## src/rtl/snoop_ctrl_mesi_if.sv

```systemverilog
// Snoop-side bundle for the MESI snoop controller: the snoop request handshake,
// the data-array read port, the snoop result, the writeback handshake and the
// processor-side local state write port.
interface snoop_ctrl_mesi_if #(
   parameter int IDX_W  = 2,
   parameter int DATA_W = 8,
   parameter int PID_W  = 2
);
   // snoop request
   logic              snoop_valid;
   logic              snoop_ready;
   logic [2:0]        snoop_op;
   logic [PID_W-1:0]  snoop_proc;
   logic [IDX_W-1:0]  snoop_line;
   // data array read port
   logic [IDX_W-1:0]  rd_line;
   logic [DATA_W-1:0] line_data;
   // snoop result
   logic              snoop_done;
   logic              hit;
   logic              abort_mem;
   logic [DATA_W-1:0] data_out;
   logic [PID_W-1:0]  proc_index;
   // writeback handshake
   logic              wb_valid;
   logic              wb_ready;
   logic [DATA_W-1:0] wb_data;
   // local (processor-side) state write
   logic              loc_we;
   logic [IDX_W-1:0]  loc_line;
   logic [1:0]        loc_state;
   logic              loc_stall;

   // Controller side.
   modport slave (
      input  snoop_valid, snoop_op, snoop_proc, snoop_line, line_data,
             wb_ready, loc_we, loc_line, loc_state,
      output snoop_ready, rd_line, snoop_done, hit, abort_mem, data_out,
             proc_index, wb_valid, wb_data, loc_stall
   );

   // Bus / data array / processor side.
   modport master (
      output snoop_valid, snoop_op, snoop_proc, snoop_line, line_data,
             wb_ready, loc_we, loc_line, loc_state,
      input  snoop_ready, rd_line, snoop_done, hit, abort_mem, data_out,
             proc_index, wb_valid, wb_data, loc_stall
   );
endinterface

```

## src/rtl/snoop_ctrl_mesi.sv

```systemverilog
// MESI snoop controller for one private cache. Tracks the coherence state of
// NUM_LINES lines, serves BusRd/BusRdX/BusUpgr snoops through a valid/ready
// handshake and, on a Modified hit, streams the block out through a writeback
// handshake while telling memory to abort its response.
module snoop_ctrl_mesi #(
   parameter int NUM_LINES = 4,
   parameter int DATA_W    = 8,
   parameter int PID_W     = 2,
   parameter int PROC_ID   = 0
) (
   input  logic             clk,
   input  logic             reset_n,
   snoop_ctrl_mesi_if.slave bus
);
   localparam int IDX_W = $clog2(NUM_LINES);
   localparam logic [PID_W-1:0] OWN_ID = PID_W'(PROC_ID);

   localparam logic [2:0] OP_RD   = 3'b001;
   localparam logic [2:0] OP_RDX  = 3'b010;
   localparam logic [2:0] OP_UPGR = 3'b011;

   typedef enum logic [1:0] {ST_I = 2'b00, ST_S = 2'b01, ST_E = 2'b10, ST_M = 2'b11} mesi_e;
   typedef enum logic [1:0] {IDLE, LOOKUP, WB} fsm_e;

   fsm_e              fsm_q, fsm_d;
   logic [2:0]        op_q;
   logic [PID_W-1:0]  proc_q;
   logic [IDX_W-1:0]  line_q;
   logic [DATA_W-1:0] wb_data_q, wb_data_d;
   logic              hit_q, abort_q;
   logic [DATA_W-1:0] data_q;
   mesi_e             state_q [NUM_LINES];

   logic              accept;
   logic              loc_ok;
   mesi_e             cur_state;
   mesi_e             lk_next;
   logic              lk_hit, lk_abort;
   logic              done, done_hit, done_abort;
   logic [DATA_W-1:0] done_data;
   logic              st_we;

   assign accept    = bus.snoop_valid && bus.snoop_ready;
   assign cur_state = state_q[line_q];
   // A local write may not touch the line a snoop is currently working on.
   assign bus.loc_stall = bus.loc_we && (fsm_q != IDLE) && (bus.loc_line == line_q);
   assign loc_ok        = bus.loc_we && !bus.loc_stall;

   // Coherence table: next state and hit/abort for the latched snoop.
   always_comb begin
      // NOTE: every combinational output gets a default first so no path leaves it unassigned (no latch).
      lk_next  = cur_state;
      lk_hit   = 1'b0;
      lk_abort = 1'b0;
      if (proc_q != OWN_ID) begin
         case (op_q)
            OP_RD: begin
               if (cur_state != ST_I) begin
                  lk_next  = ST_S;
                  lk_hit   = 1'b1;
                  lk_abort = (cur_state == ST_M);
               end
            end
            OP_RDX: begin
               if (cur_state != ST_I) begin
                  lk_next  = ST_I;
                  lk_hit   = 1'b1;
                  lk_abort = (cur_state == ST_M);
               end
            end
            OP_UPGR: begin
               if (cur_state == ST_S) lk_next = ST_I;
            end
            default: ;
         endcase
      end
   end

   // Snoop FSM: next state, completion pulse and state-array write request.
   always_comb begin
      fsm_d      = fsm_q;
      wb_data_d  = wb_data_q;
      done       = 1'b0;
      done_hit   = 1'b0;
      done_abort = 1'b0;
      done_data  = '0;
      st_we      = 1'b0;
      unique case (fsm_q)
         IDLE: begin
            if (accept) fsm_d = LOOKUP;
         end
         LOOKUP: begin
            if (lk_abort) begin
               // Modified hit: capture the block and hand it to the writeback sink.
               fsm_d     = WB;
               wb_data_d = bus.line_data;
            end else begin
               done      = 1'b1;
               done_hit  = lk_hit;
               done_data = lk_hit ? bus.line_data : '0;
               st_we     = 1'b1;
               fsm_d     = IDLE;
            end
         end
         WB: begin
            // The line is locked against local writes here, so lk_next still
            // reflects the M-state transition decided in LOOKUP.
            if (bus.wb_ready) begin
               done       = 1'b1;
               done_hit   = 1'b1;
               done_abort = 1'b1;
               done_data  = wb_data_q;
               st_we      = 1'b1;
               fsm_d      = IDLE;
            end
         end
         default: fsm_d = IDLE;
      endcase
   end

   // Control and snoop-context registers.
   always_ff @(posedge clk or negedge reset_n) begin
      if (!reset_n) begin
         fsm_q     <= IDLE;
         op_q      <= '0;
         proc_q    <= '0;
         line_q    <= '0;
         wb_data_q <= '0;
         hit_q     <= 1'b0;
         abort_q   <= 1'b0;
         data_q    <= '0;
      end else begin
         // NOTE: non-blocking assignments so every register samples pre-edge values.
         fsm_q     <= fsm_d;
         wb_data_q <= wb_data_d;
         if (accept) begin
            op_q   <= bus.snoop_op;
            proc_q <= bus.snoop_proc;
            line_q <= bus.snoop_line;
         end
         if (done) begin
            hit_q   <= done_hit;
            abort_q <= done_abort;
            data_q  <= done_data;
         end
      end
   end

   // Coherence state array; local and snoop writes never target the same line in one cycle.
   always_ff @(posedge clk or negedge reset_n) begin
      if (!reset_n) begin
         // NOTE: the state array is small and must be all-Invalid after reset, so it is reset explicitly.
         for (int i = 0; i < NUM_LINES; i++) state_q[i] <= ST_I;
      end else begin
         if (loc_ok) state_q[bus.loc_line] <= mesi_e'(bus.loc_state);
         if (st_we)  state_q[line_q]       <= lk_next;
      end
   end

   assign bus.snoop_ready = reset_n && (fsm_q == IDLE);
   assign bus.rd_line     = line_q;
   assign bus.proc_index  = proc_q;
   assign bus.snoop_done  = done;
   assign bus.hit         = done ? done_hit   : hit_q;
   assign bus.abort_mem   = done ? done_abort : abort_q;
   assign bus.data_out    = done ? done_data  : data_q;
   assign bus.wb_valid    = (fsm_q == WB);
   assign bus.wb_data     = wb_data_q;
endmodule

```

## src/flat_wrapper.sv

```systemverilog
// flat-port wrapper written by rule: the top's interface ports become plain ports
module snoop_ctrl_mesi_flat 
#(
   parameter int NUM_LINES = 4,
   parameter int DATA_W    = 8,
   parameter int PID_W     = 2,
   parameter int PROC_ID   = 0
)
  (clk, reset_n, bus_snoop_valid, bus_snoop_op, bus_snoop_proc, bus_snoop_line, bus_line_data, bus_wb_ready, bus_loc_we, bus_loc_line, bus_loc_state, bus_snoop_ready, bus_rd_line, bus_snoop_done, bus_hit, bus_abort_mem, bus_data_out, bus_proc_index, bus_wb_valid, bus_wb_data, bus_loc_stall);
  snoop_ctrl_mesi_if #(.IDX_W(2), .DATA_W(DATA_W), .PID_W(PID_W)) bus_i ();
  input  logic clk;
  input  logic reset_n;
  input wire logic [$bits(bus_i.snoop_valid)-1:0] bus_snoop_valid;
  input wire logic [$bits(bus_i.snoop_op)-1:0] bus_snoop_op;
  input wire logic [$bits(bus_i.snoop_proc)-1:0] bus_snoop_proc;
  input wire logic [$bits(bus_i.snoop_line)-1:0] bus_snoop_line;
  input wire logic [$bits(bus_i.line_data)-1:0] bus_line_data;
  input wire logic [$bits(bus_i.wb_ready)-1:0] bus_wb_ready;
  input wire logic [$bits(bus_i.loc_we)-1:0] bus_loc_we;
  input wire logic [$bits(bus_i.loc_line)-1:0] bus_loc_line;
  input wire logic [$bits(bus_i.loc_state)-1:0] bus_loc_state;
  output wire logic [$bits(bus_i.snoop_ready)-1:0] bus_snoop_ready;
  output wire logic [$bits(bus_i.rd_line)-1:0] bus_rd_line;
  output wire logic [$bits(bus_i.snoop_done)-1:0] bus_snoop_done;
  output wire logic [$bits(bus_i.hit)-1:0] bus_hit;
  output wire logic [$bits(bus_i.abort_mem)-1:0] bus_abort_mem;
  output wire logic [$bits(bus_i.data_out)-1:0] bus_data_out;
  output wire logic [$bits(bus_i.proc_index)-1:0] bus_proc_index;
  output wire logic [$bits(bus_i.wb_valid)-1:0] bus_wb_valid;
  output wire logic [$bits(bus_i.wb_data)-1:0] bus_wb_data;
  output wire logic [$bits(bus_i.loc_stall)-1:0] bus_loc_stall;
  assign bus_i.snoop_valid = bus_snoop_valid;
  assign bus_i.snoop_op = bus_snoop_op;
  assign bus_i.snoop_proc = bus_snoop_proc;
  assign bus_i.snoop_line = bus_snoop_line;
  assign bus_i.line_data = bus_line_data;
  assign bus_i.wb_ready = bus_wb_ready;
  assign bus_i.loc_we = bus_loc_we;
  assign bus_i.loc_line = bus_loc_line;
  assign bus_i.loc_state = bus_loc_state;
  assign bus_snoop_ready = bus_i.snoop_ready;
  assign bus_rd_line = bus_i.rd_line;
  assign bus_snoop_done = bus_i.snoop_done;
  assign bus_hit = bus_i.hit;
  assign bus_abort_mem = bus_i.abort_mem;
  assign bus_data_out = bus_i.data_out;
  assign bus_proc_index = bus_i.proc_index;
  assign bus_wb_valid = bus_i.wb_valid;
  assign bus_wb_data = bus_i.wb_data;
  assign bus_loc_stall = bus_i.loc_stall;
  snoop_ctrl_mesi #(.NUM_LINES(NUM_LINES), .DATA_W(DATA_W), .PID_W(PID_W), .PROC_ID(PROC_ID)) u_core (.clk(clk), .reset_n(reset_n), .bus(bus_i));
endmodule
```

## config.mk

```make
export PLATFORM = ihp-sg13g2
export DESIGN_NAME = snoop_ctrl_mesi_flat
export DESIGN_NICKNAME = d
export VERILOG_FILES = /design/src/rtl/snoop_ctrl_mesi_if.sv /design/src/rtl/snoop_ctrl_mesi.sv /design/src/flat_wrapper.sv
export SDC_FILE = /design/constraint.sdc
export NUM_CORES = 1
export LEC_CHECK = 0
export CORE_MARGIN = 20
export CORE_UTILIZATION = 57
export CTS_BUF_LIST = sg13g2_buf_4
export DETAILED_ROUTE_END_ITERATION = 16
export DONT_BUFFER_PORTS = 1
export PLACE_DENSITY = 0.79
export SYNTH_ARGS = -nofsm -noshare
export SYNTH_HDL_FRONTEND = slang
export SYNTH_SLANG_ARGS = --single-unit
export TNS_END_PERCENT = 100
```

## constraint.sdc

```tcl
create_clock -name clk -period 1.3 [get_ports clk]
set_clock_uncertainty 0.05 [all_clocks]
set_input_delay 0.065 -clock clk [delete_from_list [all_inputs] [get_ports clk]]
set_output_delay 0.065 -clock clk [all_outputs]
set_load 0.01 [all_outputs]
```

## ihp-sg13g2_excerpts/config.mk

```make
# From ihp-sg13g2/config.mk (excerpt)
# The design's config.mk overrides what is set with ?=.
export DONT_USE_CELLS += \
sg13g2_lgcp_1 \
sg13g2_sighold \
sg13g2_slgcp_1 \
sg13g2_dfrbp_2
export MIN_ROUTING_LAYER    ?= Metal2
export MAX_ROUTING_LAYER    ?= Metal5
```

## ihp-sg13g2_excerpts/tech.lef

```lef
# From ihp-sg13g2/lef/sg13g2_tech.lef (excerpt)
LAYER Metal2
  TYPE ROUTING ;
  DIRECTION VERTICAL ;
  PITCH 0.48 ;
  WIDTH 0.20 ;
END Metal2
LAYER Metal3
  TYPE ROUTING ;
  DIRECTION HORIZONTAL ;
  PITCH 0.42 ;
  WIDTH 0.20 ;
END Metal3
LAYER Metal4
  TYPE ROUTING ;
  DIRECTION VERTICAL ;
  PITCH 0.48 ;
  WIDTH 0.20 ;
END Metal4
LAYER Metal5
  TYPE ROUTING ;
  DIRECTION HORIZONTAL ;
  PITCH 0.42 ;
  WIDTH 0.20 ;
END Metal5
# From ihp-sg13g2/lef/sg13g2_stdcell.lef (excerpt)
SITE CoreSite
  CLASS CORE ;
  SIZE 0.48 BY 3.78 ;
END CoreSite
```

## ihp-sg13g2_excerpts/setRC.tcl

```tcl
# From ihp-sg13g2/setRC.tcl (excerpt)
# Resistance in kohm and capacitance in pF, per um of wire. Final timing uses extracted values instead.
set_layer_rc -layer Metal2 -resistance 2.53519E-03 -capacitance 1.69121E-04
set_layer_rc -layer Metal3 -resistance 1.54329E-03 -capacitance 1.82832E-04
set_layer_rc -layer Metal4 -resistance 6.31424E-04 -capacitance 1.66454E-04
set_layer_rc -layer Metal5 -resistance 6.84051E-04 -capacitance 8.57431E-05
set_wire_rc -signal -resistance 2.07259E-03 -capacitance 1.73072E-04
set_wire_rc -clock -resistance 2.48603E-03 -capacitance 1.44812E-04
```

## ihp-sg13g2_excerpts/cells.lib

```liberty
/* An excerpt, not the whole library; the values are those that the flow read. Cells: for some kinds
   of gate, the type with the most total area after synthesis of run 1. It also covers part of the
   worst setup path after synthesis of run 1. Delay tables are given for some arcs of that path.
   Where several tables fit an arc's edges, the slowest sets its delay; tables that set no delay on
   this path are left out. Further tables are examples, with their first few index points only.
   Other cells, attributes and tables are omitted. */
/* ihp-sg13g2/lib/sg13g2_stdcell_typ_1p20V_25C.lib */
library (sg13g2_stdcell_typ_1p20V_25C) {
  delay_model : table_lookup;
  capacitive_load_unit (1,pf);
  leakage_power_unit : "1pW";
  time_unit : "1ns";
  voltage_unit : "1V";
  nom_temperature : 25;
  nom_voltage : 1.2;
  operating_conditions (sg13g2_stdcell_typ_1p20V_25C) {
    process : 1;
    temperature : 25;
    voltage : 1.2;
  }
  lu_table_template (TIMING_DELAY_7x7ds1) {
    variable_1 : input_net_transition;
    variable_2 : total_output_net_capacitance;
  }
  power_lut_template (passive_POWER_7x1ds1) {
    variable_1 : input_transition_time;
  }
  cell (sg13g2_a22oi_1) {
    area : 10.8486;
    cell_leakage_power : 138.865;
    pin (Y) {
      direction : "output";
      function : "!((A1*A2)+(B1*B2))";
    }
    pin (A1) {
      direction : "input";
      capacitance : 0.00310361;
    }
    pin (A2) {
      direction : "input";
      capacitance : 0.00309569;
    }
    pin (B1) {
      direction : "input";
      capacitance : 0.00303787;
    }
    pin (B2) {
      direction : "input";
      capacitance : 0.00301539;
    }
  }
  cell (sg13g2_dfrbpq_1) {
    area : 48.9888;
    cell_leakage_power : 510.516;
    pin (Q) {
      direction : "output";
      function : "IQ";
      timing () {
        related_pin : "CLK";
        timing_sense : non_unate;
        timing_type : rising_edge;
        cell_fall (TIMING_DELAY_7x7ds1) {
          index_1 ("0.0186, 0.0966, 0.174, 0.3294, 0.6408, 1.263, 2.5074");
          index_2 ("0.001, 0.0234, 0.039, 0.0648, 0.108, 0.18, 0.3");
          values ( \
            "0.154285, 0.209118, 0.243731, 0.300859, 0.396453, 0.555453, 0.820278", \
            "0.191894, 0.246853, 0.281603, 0.338701, 0.434144, 0.593605, 0.857955", \
            "0.217177, 0.272107, 0.306819, 0.363899, 0.459339, 0.618299, 0.883161", \
            "0.253708, 0.308658, 0.343414, 0.400468, 0.495945, 0.654813, 0.919667", \
            "0.304544, 0.359502, 0.394272, 0.451322, 0.546755, 0.705678, 0.97054", \
            "0.373717, 0.428682, 0.463415, 0.520528, 0.615938, 0.774976, 1.03977", \
            "0.460282, 0.51517, 0.549932, 0.607023, 0.702482, 0.861511, 1.12629" \
          );
        }
      }
    }
    pin (CLK) {
      direction : "input";
      capacitance : 0.00276968;
      internal_power () {
        rise_power (passive_POWER_7x1ds1) {
          index_1 ("0.0186, 0.0966, 0.174");
          values ( \
            "0.0110468, 0.0106605, 0.0106869" \
          );
        }
      }
    }
    pin (D) {
      direction : "input";
      capacitance : 0.00141962;
    }
    pin (RESET_B) {
      direction : "input";
      capacitance : 0.00508666;
    }
    ff (IQ,IQN) {
      clear : "RESET_B'";
      clocked_on : "CLK";
      next_state : "D";
    }
  }
  cell (sg13g2_mux2_1) {
    area : 18.144;
    cell_leakage_power : 246.339;
    pin (X) {
      direction : "output";
      function : "(!S*A0)+(S*A1)";
    }
    pin (A0) {
      direction : "input";
      capacitance : 0.00278055;
    }
    pin (A1) {
      direction : "input";
      capacitance : 0.00288461;
    }
    pin (S) {
      direction : "input";
      capacitance : 0.00505031;
    }
  }
  cell (sg13g2_mux4_1) {
    area : 38.1024;
    pin (X) {
      direction : "output";
      function : "(A0*(!S0*!S1))+(A1*(S0*!S1))+(A2*(!S0*S1))+(A3*(S0*S1))";
      timing () {
        related_pin : "S0";
        timing_sense : negative_unate;
        timing_type : combinational;
        when : "(A2 * !A3 * S1)";
        cell_rise (TIMING_DELAY_7x7ds1) {
          index_1 ("0.0186, 0.0966, 0.174, 0.3294, 0.6408, 1.263, 2.5074");
          index_2 ("0.001, 0.0234, 0.039, 0.0648, 0.108, 0.18, 0.3");
          values ( \
            "0.175779, 0.256402, 0.301511, 0.373926, 0.494211, 0.694209, 1.02728", \
            "0.21308, 0.294029, 0.338883, 0.411314, 0.532334, 0.731548, 1.06431", \
            "0.238237, 0.318773, 0.363891, 0.436381, 0.556708, 0.756573, 1.09035", \
            "0.275811, 0.356416, 0.401294, 0.473722, 0.594029, 0.793962, 1.12679", \
            "0.329027, 0.40965, 0.454814, 0.527097, 0.647316, 0.847113, 1.1798", \
            "0.400326, 0.482234, 0.526959, 0.59931, 0.719753, 0.919616, 1.25221", \
            "0.490342, 0.573973, 0.618512, 0.691125, 0.811876, 1.01172, 1.34459" \
          );
        }
      }
    }
    pin (A0) {
      direction : "input";
      capacitance : 0.0027824;
    }
    pin (A1) {
      direction : "input";
      capacitance : 0.00275974;
    }
    pin (A2) {
      direction : "input";
      capacitance : 0.00278105;
    }
    pin (A3) {
      direction : "input";
      capacitance : 0.00284281;
    }
    pin (S0) {
      direction : "input";
      capacitance : 0.00824878;
    }
    pin (S1) {
      direction : "input";
      capacitance : 0.00501805;
    }
  }
  cell (sg13g2_nand2_2) {
    area : 10.8864;
    pin (Y) {
      direction : "output";
      function : "!(A*B)";
      timing () {
        related_pin : "B";
        timing_sense : negative_unate;
        timing_type : combinational;
        cell_fall (TIMING_DELAY_7x7ds1) {
          index_1 ("0.0186, 0.0966, 0.174, 0.3294, 0.6408, 1.263, 2.5074");
          index_2 ("0.001, 0.0468, 0.078, 0.1296, 0.216, 0.36, 0.6");
          values ( \
            "0.0335398, 0.133185, 0.199677, 0.309473, 0.493418, 0.799786, 1.31017", \
            "0.0573555, 0.170153, 0.237361, 0.347459, 0.53152, 0.838136, 1.34871", \
            "0.0707263, 0.201703, 0.271956, 0.383336, 0.567648, 0.874229, 1.38559", \
            "0.0874377, 0.253501, 0.332187, 0.450887, 0.638709, 0.946017, 1.45676", \
            "0.109149, 0.33448, 0.431088, 0.567201, 0.771483, 1.08904, 1.60204", \
            "0.141235, 0.454795, 0.580609, 0.752435, 0.993675, 1.34648, 1.8855", \
            "0.190172, 0.620193, 0.797667, 1.02807, 1.33693, 1.76615, 2.37824" \
          );
        }
      }
    }
    pin (A) {
      direction : "input";
      capacitance : 0.00559162;
    }
    pin (B) {
      direction : "input";
      capacitance : 0.00571313;
    }
  }
  cell (sg13g2_o21ai_1) {
    area : 9.072;
    cell_leakage_power : 126.64;
    pin (Y) {
      direction : "output";
      function : "!((A1+A2)*B1)";
    }
    pin (A1) {
      direction : "input";
      capacitance : 0.00337155;
    }
    pin (A2) {
      direction : "input";
      capacitance : 0.0033406;
    }
    pin (B1) {
      direction : "input";
      capacitance : 0.00320963;
    }
  }
}
```

# [After elaboration in Yosys (flattened, before gate mapping)]
# Index checks and enable logic that the tools add are counted.
[totals] wordCells=82 output_inout_bits=26 reg_bits=35 inputBits=24
[classes] magnitude_cmp=4 bitwise_logic=2 n_eq_ne=10 muxes=39 reduce_logical=15
[op_table] op="$mux 8" n=6
[op_table] op="$mux 2" n=11
[op_table] op="$bwmux 8" n=2
[op_table] op="$pmux 8 s2" n=1
[op_table] op="$mux 1" n=12
[op_table] op="$pmux 2 s3" n=2
[op_table] op="$demux 2 s2" n=2
[op_table] op="$logic_and 1x1->1" n=7
[op_table] op="$eq 3x2->1 const B" n=2
[op_table] op="$ge 3x3->1 const B" n=2
[op_table] op="$lt 3x1->1 const B" n=2
[op_table] op="$not 2->3" n=2
[op_table] op="$reduce_bool 2->1" n=3
[op_table] op="$bmux 2 s2" n=1
[op_table] op="$eq 2x1->1 const B" n=2
[op_table] op="$eq 2x2->1 const B" n=2
[op_table] op="$pmux 1 s2" n=2
[op_table] op="$reduce_and 2->1" n=2
[op_table] op="$eq 3x1->1 const B" n=1
[op_table] op="$eq 2x2->1" n=1
[op_table] op="$logic_not 2->1" n=1
[op_table] op="$ne 2x1->1 const B" n=1
[op_table] op="$ne 2x2->1 const B" n=1
[op_table] op="$reduce_or 2->1" n=1
[op_table] op="$logic_not 1->1" n=1

# [Depth between registers and ports, before layout]
# Gate-level depths: netlist of run 1.
[logic_depth] ltp_word=12 mapped_depth=6 ltp_nobuf=5

# [Worst setup path before layout of run 1]
# No wires, ideal clock.
[synth_path] path_type="reg2reg" startpoint="register u_core.line_q[1], in the netlist u_core.bus.rd_line[1]" endpoint="register u_core.data_q[0]" path_stages_with_launch=7 slack_ns=-0.064 path_buffers=1 period_less_slack_ns=1.364 setup_time_ns=0.161 t_required_ns=1.089 arrival_ns=1.154 cell_sequence="dfrbpq_1 > buf_16 > mux4_1 > nand2_2 > o21ai_1 > nand2_2 > o21ai_1"
[synth_between] elab_cells_between_ends=18 classes_between="eq/ne (1); mux (15); bitwise (1); reduce/logical (1)"
[synth_lines] item="start: declaration" line_no="snoop_ctrl_mesi.sv:28" text="logic [IDX_W-1:0] line_q;"
[synth_lines] item="start signal: assignment" line_no="snoop_ctrl_mesi.sv:139" text="line_q <= bus.snoop_line;"
[synth_lines] item="$not 2->3 (not written as such) (*)" line_no="snoop_ctrl_mesi.sv:44" text="assign cur_state = state_q[line_q];"
[synth_lines] item="$bmux 2 s2 (*)" line_no="snoop_ctrl_mesi.sv:44"
[synth_lines] item="$mux 2 (not written as such) (*) (2 in series)" line_no="snoop_ctrl_mesi.sv:44"
[synth_lines] item="$eq 2x2->1 / $reduce_bool 2->1 (equally long branches)"
[synth_lines] item="$mux 1 (*)" line_no="snoop_ctrl_mesi.sv:58, snoop_ctrl_mesi.sv:65"
[synth_lines] item="$mux 1 (*)"
[synth_lines] item="$mux 1 (*)" line_no="snoop_ctrl_mesi.sv:55" text="if (proc_q != OWN_ID) begin"
[synth_lines] item="$mux 1 (*)" line_no="snoop_ctrl_mesi.sv:93" text="if (lk_abort) begin"
[synth_lines] item="$pmux 1 s2 (*)" line_no="snoop_ctrl_mesi.sv:88" text="unique case (fsm_q)"
[synth_lines] item="net bus_snoop_done" line_no="flat_wrapper.sv:24" text="output wire logic [$bits(bus_i.snoop_done)-1:0] bus_snoop_done;"
[synth_lines] item="$mux 8 (*)"
[synth_lines] item="net bus_data_out[0]" line_no="flat_wrapper.sv:27" text="output wire logic [$bits(bus_i.data_out)-1:0] bus_data_out;"
[synth_lines] item="end signal: assignment" line_no="snoop_ctrl_mesi.sv:144" text="data_q <= done_data;"
[synth_lines] item="end: declaration" line_no="snoop_ctrl_mesi.sv:31" text="logic [DATA_W-1:0] data_q;"
# The timed path passes the listed nets; every way through them passes the cells marked *. The select of a mux whose other input is x is not followed.
# A chain may end at the register's enable or synchronous reset.

# [Worst setup path after layout of run 1]
[layout_path] startpoint="register u_core.line_q[1], in the netlist u_core.bus.rd_line[1]" endpoint="output bus_data_out[1]"
[layout_between] elab_chain_len=12 elab_cells_between_ends=18 classes_between="eq/ne (1); mux (15); bitwise (1); reduce/logical (1)"
[layout_lines] item="$not 2->3 (not written as such) (*)" line_no="snoop_ctrl_mesi.sv:44"
[layout_lines] item="$bmux 2 s2 (*)" line_no="snoop_ctrl_mesi.sv:44"
[layout_lines] item="$mux 2 (not written as such) (*) (2 in series)" line_no="snoop_ctrl_mesi.sv:44"
[layout_lines] item="$reduce_bool 2->1" line_no="snoop_ctrl_mesi.sv:58, snoop_ctrl_mesi.sv:65"
[layout_lines] item="$mux 1" line_no="snoop_ctrl_mesi.sv:58, snoop_ctrl_mesi.sv:65"
[layout_lines] item="$mux 1"
[layout_lines] item="$mux 1" line_no="snoop_ctrl_mesi.sv:55"
[layout_lines] item="$mux 8" line_no="snoop_ctrl_mesi.sv:100" text="done_data = lk_hit ? bus.line_data : '0;"
[layout_lines] item="$mux 8" line_no="snoop_ctrl_mesi.sv:93"
[layout_lines] item="$pmux 8 s2" line_no="snoop_ctrl_mesi.sv:88"
[layout_lines] item="$mux 8 (*)"
[layout_lines] item="end: declaration" line_no="flat_wrapper.sv:27"
# Mark *: on every way between the ends. The rest lies on a longest branch, timed or not. The select of a mux whose other input is x is not followed.

# [Cells and area after synthesis of run 1, for the excerpt's cell types]
[synth_cell_usage] lib_cell="dfrbpq_1" n=35 area_um2=1714.6
[synth_cell_usage] lib_cell="mux2_1" n=26 area_um2=471.7
[synth_cell_usage] lib_cell="o21ai_1" n=11 area_um2=99.8
[synth_cell_usage] lib_cell="a22oi_1" n=9 area_um2=97.6
[synth_cell_usage] lib_cell="mux4_1" n=2 area_um2=76.2
[synth_cell_usage] lib_cell="nand2_2" n=2 area_um2=21.8
[synth_cell_usage] lib_cell="other types (25)" n=80 area_um2=787.4
[synth_cell_usage] lib_cell="total" n=165 area_um2=3269.2

# [Worst setup path after synthesis of run 1, arc by arc]
# No wires, ideal clock.
[synth_path_start] path_type="reg2reg" launch_clk_at_ns=0.0000
[synth_arcs] lib_cell="dfrbpq_1" arc="CLK to Q" edge_in_out="rise to fall" input_slew_ns=0.0000 fanout=3 load_cap_pF=0.0334 arc_delay_ns=0.2224
[synth_arcs] lib_cell="buf_16" arc="A to X" edge_in_out="fall to fall" input_slew_ns=0.1085 fanout=10 load_cap_pF=0.0385 arc_delay_ns=0.1108
[synth_arcs] lib_cell="mux4_1" arc="S0 to X" edge_in_out="fall to rise" input_slew_ns=0.0263 fanout=3 load_cap_pF=0.0136 arc_delay_ns=0.2250
[synth_arcs] lib_cell="nand2_2" arc="B to Y" edge_in_out="rise to fall" input_slew_ns=0.0758 fanout=4 load_cap_pF=0.0112 arc_delay_ns=0.0754
[synth_arcs] lib_cell="o21ai_1" arc="A2 to Y" edge_in_out="fall to rise" input_slew_ns=0.0574 fanout=4 load_cap_pF=0.0148 arc_delay_ns=0.1724
[synth_arcs] lib_cell="nand2_2" arc="B to Y" edge_in_out="rise to fall" input_slew_ns=0.1860 fanout=9 load_cap_pF=0.0352 arc_delay_ns=0.1719
[synth_arcs] lib_cell="o21ai_1" arc="A2 to Y" edge_in_out="fall to rise" input_slew_ns=0.1298 fanout=2 load_cap_pF=0.0114 arc_delay_ns=0.1758
[synth_capture] arrival_ns=1.1537 t_required_ns=1.0892 slack_ns=-0.0645

==> results of run 1 <==
==> flip-flops by register name, indices dropped and copies added, names as in the netlist <==
signal	flops
u_core.bus.wb_data	8
u_core.abort_q	1
u_core.bus.proc_index	2
u_core.data_q	8
u_core.fsm_q	2
u_core.hit_q	1
u_core.op_q	3
u_core.bus.rd_line	2
u_core.state_q	8
==> area by class of cell <==
| class | instances | share of cell area (%) |
|---|---|---|
| clock buffers | 9 | 3.14 |
| multi-input cells | 109 | 34.0 |
| clock inverters | 5 | 0.655 |
| flip-flops and latches | 35 | 41.3 |
| inverters | 16 | 2.10 |
| repair buffers | 70 | 18.8 |
==> Yosys cell counts (all sizes together), types with 4 or more instances <==
cell type | number | share of area (%)
a21o | 4 | 1.6
a22oi | 9 | 3.0
and2 | 5 | 1.4
buf | 5 | 2.4
dfrbpq | 35 | 52
inv | 16 | 2.7
mux2 | 29 | 16
nand2 | 12 | 2.9
nand3 | 6 | 1.7
nand3b | 4 | 1.6
nor2b | 4 | 1.1
nor3 | 5 | 1.6
o21ai | 11 | 3.1
==> power by group through the flow <==
stage | registers, mW | clock network [mW] | logic [mW]
final | 2.16 | 0.514 | 0.935
after floorplan | 2.11 | 0 | 0.585
after CTS | 2.16 | 0.524 | 0.895
after global placement | 2.16 | 0 | 0.730
after global routing | 2.19 | 0.565 | 1.02
after detailed placement | 2.17 | 0 | 0.761
==> logic make-up after synthesis <==
logic type             count (synthesis)  synth area share, %
AO/OA/AOI/OAI                         25                 7.93
XOR/XNOR                               4                 1.78
buffers and inverters                 21                 5.05
flip-flops                            35                 52.4
multiplexers                          31                 18.6
AND/OR/NAND/NOR                       49                 14.2
==> worst paths after layout <==
kind                                             from           endpoint  slack, ns  cells past startpoint
worst max-delay path            u_core.bus.rd_line[1]    bus_data_out[1]      -0.23                      7
worst min-delay path                 bus_loc_state[0]  u_core.state_q[4]       0.02                      2
worst max register to register  u_core.bus.rd_line[1]   u_core.data_q[1]      -0.19                      9
worst min register to register       u_core.data_q[6]   u_core.data_q[6]       0.26                      2
max in group asynchronous                     reset_n     u_core.abort_q       0.38                      3
min in group asynchronous                     reset_n       u_core.hit_q       0.51                      2
==> metal layers <==
metal	up-vias	wire length, um	global-route usage (%)
Metal5	-	0	0
Metal4	0	291	0
Metal3	65	3250	11.1
Metal2	775	4000	19.8
Metal1	767	-	-
==> repair_timing <==
| action | in CTS | in global routing |
|---|---|---|
| setup endpoints to repair | 12 | 27 |
| hold buffers | 19 | 0 |
| hold endpoints to repair | 59 | 0 |
| cloned | 0 | 0 |
| gates resized for setup | 16 | 5 |
| pin swaps | 8 | 12 |
| setup buffers | 13 | 12 |
==> stage by stage <==
step	util (%)	instance area (um2)
final	76.8	4160
after floorplan	-	3270
after global routing	76.8	4160
after CTS	75.1	4070
after global placement	63.7	3450
after detailed placement	63.7	3450
==> out/metrics.cfg, run 1 <==
[yosys]
syn_area_um2=3270
synthFlopType=dfrbpq_1
synth-seq-cells=35
syn-num-nets=189
syn-instance-count=165
synth_cell_types=31
seq_area_frac_synth_pct=52.4
synth_warnings=1
avgSynthCellArea_um2=19.8

[power]
power_per_cell_area_nw_per_um2=869
peakVddDrop_mv=9.49
power_frac_comb_pct=25.9
clock_power_share_pct=14.2
finalPower_mw=3.61
p_int_mw=2.73
switching_share_pct=24.5
p_leak_nw=115
seqPwrFrac_pct=59.9
switchingPower_mw=0.883

[sta]
min_period_ns=1.53
clock.fmax_mhz=654
fin_crit_sh_pct=118
setup_viol=18
tns_ns=-2.32
fin_ws_ns=-0.230
final_max_slew_viol_count=0
max_slew_margin_pct=89.2
timing.hold.ws_ns=0.0191
rsz0062_at_grt=yes
drv_fanout=0
hold_viol=0
tightest_slew_ns=0.272

[routing]
first_pass_iters=4
ant_nets=0
dr_total_vias=1607
post-route-drc-count=0
post_drt_wl_per_cell_um=30.9
vias_per_cell=6.59
drtIter0Drc=186
routed_wl_um=7540

[floorplan]
rows=19
die_w_um=116
ioPinCount=50
dieArea_um2=13400
core_area_um2=5410
start_util_pct=60.4
tap-cell-count=0
die_h_um=116

[cells_and_area]
nets=265
stdcell_count=244
fill_cells=201
drive_above_1_share_pct=17.2
final_cell_mix=dfrbpq_1, buf_1, mux2_1
multi_input_area_um2=1420
area.growth.synth_to_final_pct=27.1
diodes=0
seq_area_um2=1720
layout_commonest_cell=dfrbpq_1

[cts]
root_buffer=buf_4
cts_made_buffers=9
cts.clk_slew.worst_paths_ns=0.04
clk_latency_ns=0.22
ctsHtreeMaxLevel=3
clock_sinks=35
cts_tree=built
cts_buffer_depth=2

[grt]
gr-total-overflow=0
track_usage_pct=7.43
antenna_found_initial=0
grt_max_degree=36
first_global_vias=1604
grt_pass1_wl_um=10900

[critical_path]
path_class=reg2out
worstPathRequired_ns=1.19
critPathCaptureType=output pin
cp_max_fo=7
critPathLaunchType=flip-flop
max_stage_delay_ns=0.29
arrival_ns=1.41
slowest_stage=mux4_1
timing.critical_path.buf_inv=2
timing.critical_path.cells=mux4_1 -> xnor2_1 -> nor3_2 -> buf_8 -> a22oi_1 -> o21ai_1 -> buf_2
critical-path-top-delay-family=multiplexers

[placement]
dp_hpwl_um=4960
gp_congestion=0.579
dp_cells=189
place_ws_ns=0.00565
port_buffers=0

[outcome]
failed_checks=setup timing
outcome=finished with violations

[min_path]
min-delay-path-class=in2reg

[run]
max_cap_viol_count=0

Note: power is estimated with default switching activity, not from simulation.
==> inputs of run 2 (changes only) <==
--- a/config.mk
+++ b/config.mk
@@ -5,6 +5,7 @@
 export SDC_FILE = /design/constraint.sdc
 export NUM_CORES = 1
 export LEC_CHECK = 0
+export ABC_AREA = 1
 export CORE_MARGIN = 20
 export CORE_UTILIZATION = 57
 export CTS_BUF_LIST = sg13g2_buf_4
==> run 2 against run 1 <==
  * The flow still finishes with violations (setup timing)
  * Utilization rose by 3.6 points
  * Non-clock buffer count rose by 15
  * Die area rose by 1.6%
  * Global-route usage rose by 0.44 points
  * Clock-buffer cell count did not move
  * Sequential share of layout area fell by 2.3 points
  * Fmax rose by 3.6%
  * Critical path depth rose by 5
  * Synthesized cell count rose by 30%
  * Register-to-register slack improved by 0.12 ns
  * Via count rose by 13%
  * Critical endpoint is now bus_data_out[4]
==> out/metrics.cfg, run 2 <==
[outcome]
outcome=finished with violations
failed_checks=setup timing

[floorplan]
start_util_pct=61.1
dieArea_um2=13600
tap-cell-count=0
rows=19
ioPinCount=50
die_h_um=117
die_w_um=117
core_area_um2=5480

[sta]
final_max_slew_viol_count=0
fin_crit_sh_pct=114
tns_ns=-1.52
min_period_ns=1.48
hold_viol=0
drv_fanout=0
tightest_slew_ns=0.251
max_slew_margin_pct=90.0
clock.fmax_mhz=677
fin_ws_ns=-0.177
timing.hold.ws_ns=0.0246
rsz0062_at_grt=yes
setup_viol=17

[routing]
first_pass_iters=4
post_drt_wl_per_cell_um=25.7
ant_nets=0
dr_total_vias=1819
post-route-drc-count=0
routed_wl_um=7980
vias_per_cell=5.87
drtIter0Drc=127

[placement]
gp_congestion=0.548
dp_hpwl_um=5250
place_ws_ns=-0.0477
port_buffers=0

[critical_path]
rr_endpoint=u_core.hit_q
arrival_ns=1.36
critPathMostFrequentCell=nand3_1
critPathLaunchType=flip-flop
worstPathRequired_ns=1.19
path_class=reg2out
worstReg2RegStart=u_core.bus.rd_line[0]
cp_max_fo=7
max_stage_delay_ns=0.23
slowest_stage=dfrbpq_2
reg2regPathDepth=15
timing.critical_path.cells=buf_1 -> nand3_1 -> nand2_1 -> nor2_2 -> nor2_2 -> nand2_2 -> nand2_2 -> nor2b_2 -> buf_2 -> nand3_1 -> nand3_1 -> buf_2
critPathCaptureType=output pin
r2r_setup_slack_ns=-0.07

[cts]
cts_tree=built
clk_latency_ns=0.21
ctsHtreeMaxLevel=3
cts.clk_slew.worst_paths_ns=0.04
cts_buffer_depth=2
clock_sinks=35
cts_made_buffers=9
root_buffer=buf_4

[grt]
first_global_vias=1789
track_usage_pct=7.87
grt_max_degree=36
antenna_found_initial=0
grt_pass1_wl_um=12000
gr-total-overflow=0

[yosys]
yosys.area.top_type_share_pct=51.2
ys_top_cells_by_area=dfrbpq_1, nand2_1, nand3_1
synth-seq-cells=35
synth_cell_types=24
synth.most_common_cell=nand2_1
syn-num-nets=239
synth_largest_area_cell=dfrbpq_1
seq_area_frac_synth_pct=51.2
syn_area_um2=3350
synth_warnings=1
avgSynthCellArea_um2=15.6
synth_common_cells=nand2_1, nand3_1, dfrbpq_1
syn-instance-count=215
synthFlopType=dfrbpq_1

[cells_and_area]
diodes=0
nets=331
area.growth.synth_to_final_pct=31.7
final_cell_mix=buf_1, nand2_1, nand3_1
final_core_util_pct=80.4
layout_commonest_cell=buf_1
drive_above_1_share_pct=26.5

[power]
p_leak_nw=107
power_per_cell_area_nw_per_um2=664
peakVddDrop_mv=8.45

[min_path]
hold_depth=3
hp-start=bus_line_data[3]
min-delay-path-class=in2reg
hold_path_end=u_core.data_q[3]

[run]
max_cap_viol_count=0

-- run 2: logic make-up (layout without fill, tap and decap cells) --
group,after synthesis,after routing,share of synthesized area (%)
AOI/OAI and AO/OA,14,14,4.12
muxes,8,8,4.34
DFF,35,35,51.2
buffers and inverters,23,118,5.85
xor gates and xnor gates,2,2,0.867
and+or+nand+nor,133,133,33.6
-- run 2: cell type report --
class | instances | area [um2]
sequential | 35 | 1720
inverter | 19 | 116
timing repair buffer | 85 | 894
fill | 200 | 1070
clock buffer | 9 | 131
multi-input combinational | 157 | 1520
clock inverter | 5 | 27.2
-- run 2: worst max path at each step --
stage	start	end	slack, ns	cells after the start
floorplan	u_core.bus.rd_line[0]	u_core.data_q[0]	0.06	12
global placement	u_core.bus.rd_line[1]	bus_data_out[3]	0.02	12
detailed placement	u_core.bus.rd_line[1]	bus_data_out[4]	-0.05	12
CTS	u_core.op_q[0]	bus_data_out[4]	-0.13	9
global route	u_core.bus.rd_line[0]	bus_data_out[2]	-0.27	12
finish	u_core.bus.rd_line[0]	bus_data_out[4]	-0.18	12
-- run 2: stage by stage --
stage / cells / power [mW] / area (um2)
2_1_floorplan: 215 / 2.09 / 3350
3_3_place_gp: 236 / 2.20 / 3460
3_5_place_dp: 236 / 2.22 / 3460
4_1_cts: 302 / 2.89 / 4250
5_1_grt: 310 / 3.04 / 4410
6_report: 310 / 2.93 / 4410
-- run 2: per-layer routing --
layer / wire, um / global-route usage [%] / part of all wire (%) / up-vias
Metal5: 0 / 0 / 0 / -
Metal4: 389 / 0.104 / 4.9 / 0
Metal3: 3370 / 11.5 / 42 / 74
Metal2: 4220 / 21.2 / 53 / 837
Metal1: - / - / - / 908
-- run 2: worst max-delay path, delay by kind of cell, from the launching register on --
kind | cells | cell delay [ns]
buffers and inverters | 3 | 0.30
DFF | 1 | 0.23
and+or+nand+nor | 9 | 0.62
-- run 2: power breakdown --
group / internal (mW) / switching, mW
Combinational: 0.274 / 0.319
Clock: 0.265 / 0.265
Sequential: 1.70 / 0.108
-- run 2: repair_timing --
action	in CTS	in global routing
setup buffers	47	11
gates resized for setup	25	21
hold buffers	19	2
pin swaps	15	11
endpoints found under the setup margin	25	33
hold endpoints to repair	57	4
==> inputs of run 3 (changes only) <==
--- a/config.mk
+++ b/config.mk
@@ -12,6 +12,7 @@
 export DETAILED_ROUTE_END_ITERATION = 16
 export DONT_BUFFER_PORTS = 1
 export PLACE_DENSITY = 0.79
+export SETUP_SLACK_MARGIN = 0.15
 export SYNTH_ARGS = -nofsm -noshare
 export SYNTH_HDL_FRONTEND = slang
 export SYNTH_SLANG_ARGS = --single-unit
==> run 3 against run 2 <==
  * The flow still finishes with violations (setup timing)
  * Worst hold slack got worse by 0.010 ns
  * Largest power group unchanged
  * Combinational power fell by 4.7%
  * Non-clock buffer count fell by 12
  * Critical path depth did not move
  * Power rose by 0.41%
  * Largest cell class unchanged
  * Sequential power barely moved
  * Via count fell by 0.27%
  * Design area fell by 1.9%
==> out/metrics.cfg, run 3 (synthesized netlist as in run 2, its figures left out) <==
[cells_and_area]
seq_area_um2=1720
final_cell_mix=nand2_1, nand3_1, buf_1
nets=319
fin_area_um2=4330
diodes=0
multi_input_area_um2=1510
layout_commonest_cell=nand2_1
stdcell_count=300
fill_cells=197
area.growth.synth_to_final_pct=29.3
drive_above_1_share_pct=25.3

[routing]
first_pass_iters=4
wl_metal2_um=4480
dr_total_vias=1814
post_drt_wl_per_cell_um=27.7
drtIter0Drc=130
post-route-drc-count=0
wl_metal3_um=3410
ant_nets=0
vias_per_cell=6.05
dr_wl_metal4_um=417
routed_wl_um=8310

[floorplan]
ioPinCount=50
start_util_pct=61.1
die_h_um=117
die_w_um=117
dieArea_um2=13600
tap-cell-count=0
rows=19
core_area_um2=5480

[power]
peakVddDrop_mv=14.6
power_per_cell_area_nw_per_um2=679
p_leak_nw=112

[grt]
first_global_vias=1752
gr-total-overflow=0
grt_max_degree=36
grt_pass1_wl_um=12100
track_usage_pct=8.01
antenna_found_initial=0

[outcome]
failed_checks=setup timing
outcome=finished with violations

[placement]
place_ws_ns=0.0124
port_buffers=0
dpl_cell_area_um2=3430
dp_hpwl_um=5030
gp_congestion=0.519
dp_cells=230

[sta]
fin_crit_sh_pct=119
timing.hold.ws_ns=0.0141
max_slew_margin_pct=90.0
tns_ns=-4.44
min_period_ns=1.55
final_max_slew_viol_count=0
clock.fmax_mhz=644
tightest_slew_ns=0.250
rsz0062_at_grt=yes
hold_viol=0
setup_viol=32
drv_fanout=0
fin_ws_ns=-0.253

[cts]
cts_made_buffers=9
cts.clk_slew.worst_paths_ns=0.04
cts_tree=built
root_buffer=buf_4
clk_latency_ns=0.22
ctsHtreeMaxLevel=3
clock_sinks=35
cts_buffer_depth=2

[critical_path]
arrival_ns=1.44
critPathLaunchType=flip-flop
cp_max_fo=8
worstPathRequired_ns=1.19
critPathCaptureType=output pin
path_class=reg2out

[run]
max_cap_viol_count=0

[min_path]
min-delay-path-class=in2reg

-- run 3: final timing paths --
check,from,end,slack (ns),depth (start not counted)
max in group asynchronous,reset_n,u_core.state_q[6],0.38,3
worst min-delay path,bus_line_data[2],u_core.data_q[2],0.01,3
worst min register to register,u_core.op_q[2],u_core.op_q[2],0.26,2
worst max register to register,u_core.bus.rd_line[0],u_core.state_q[1],-0.17,14
worst max-delay path,u_core.bus.rd_line[0],bus_data_out[5],-0.25,12
min in group asynchronous,reset_n,u_core.data_q[2],0.51,2
-- run 3: what timing repair did --
item | in CTS | in global routing
gates resized for setup | 19 | 18
setup buffers | 19 | 9
gates cloned | 0 | 0
pin swaps | 15 | 14
hold endpoints to repair | 58 | 1
endpoints found under the setup margin | 35 | 46
hold buffers | 19 | 1
-- run 3: metal layers --
metal   GRT usage, %  share of wire (%)
Metal2          21.2                 54
Metal3          11.8                 41
Metal4         0.311                5.0
Metal5             0                  0
-- run 3: cell type report --
cell class | count | share of cell area [%]
multi-input cells | 157 | 34.9
inverters | 19 | 2.85
repair buffers | 73 | 18.6
flip-flops and latches | 35 | 39.7
clock inverters | 7 | 0.881
clock buffers | 9 | 3.02
-- run 3: per-stage QoR --
step / util, % / power [mW]
CTS: 75.5 / 2.85
detailed placement: 62.6 / 2.20
global placement: 62.6 / 2.18
floorplan: - / 2.09
global route: 78.9 / 3.05
finish: 78.9 / 2.94
-- run 3: critical path, cell delays in order (launching register included) --
cell and delay [ns]:
dfrbpq_2 0.25, nor2_2 0.14, nand2_2 0.09, nand2_2 0.05
nor2_2 0.05, nor2_2 0.09, nand2_2 0.06, nand2_2 0.06
nor2b_2 0.05, buf_8 0.09, nand3_1 0.05, nand3_1 0.12
buf_2 0.12
-- run 3: power by group --
group | switching, mW | internal, mW
Combinational | 0.315 | 0.250
Clock | 0.285 | 0.270
Sequential | 0.123 | 1.70
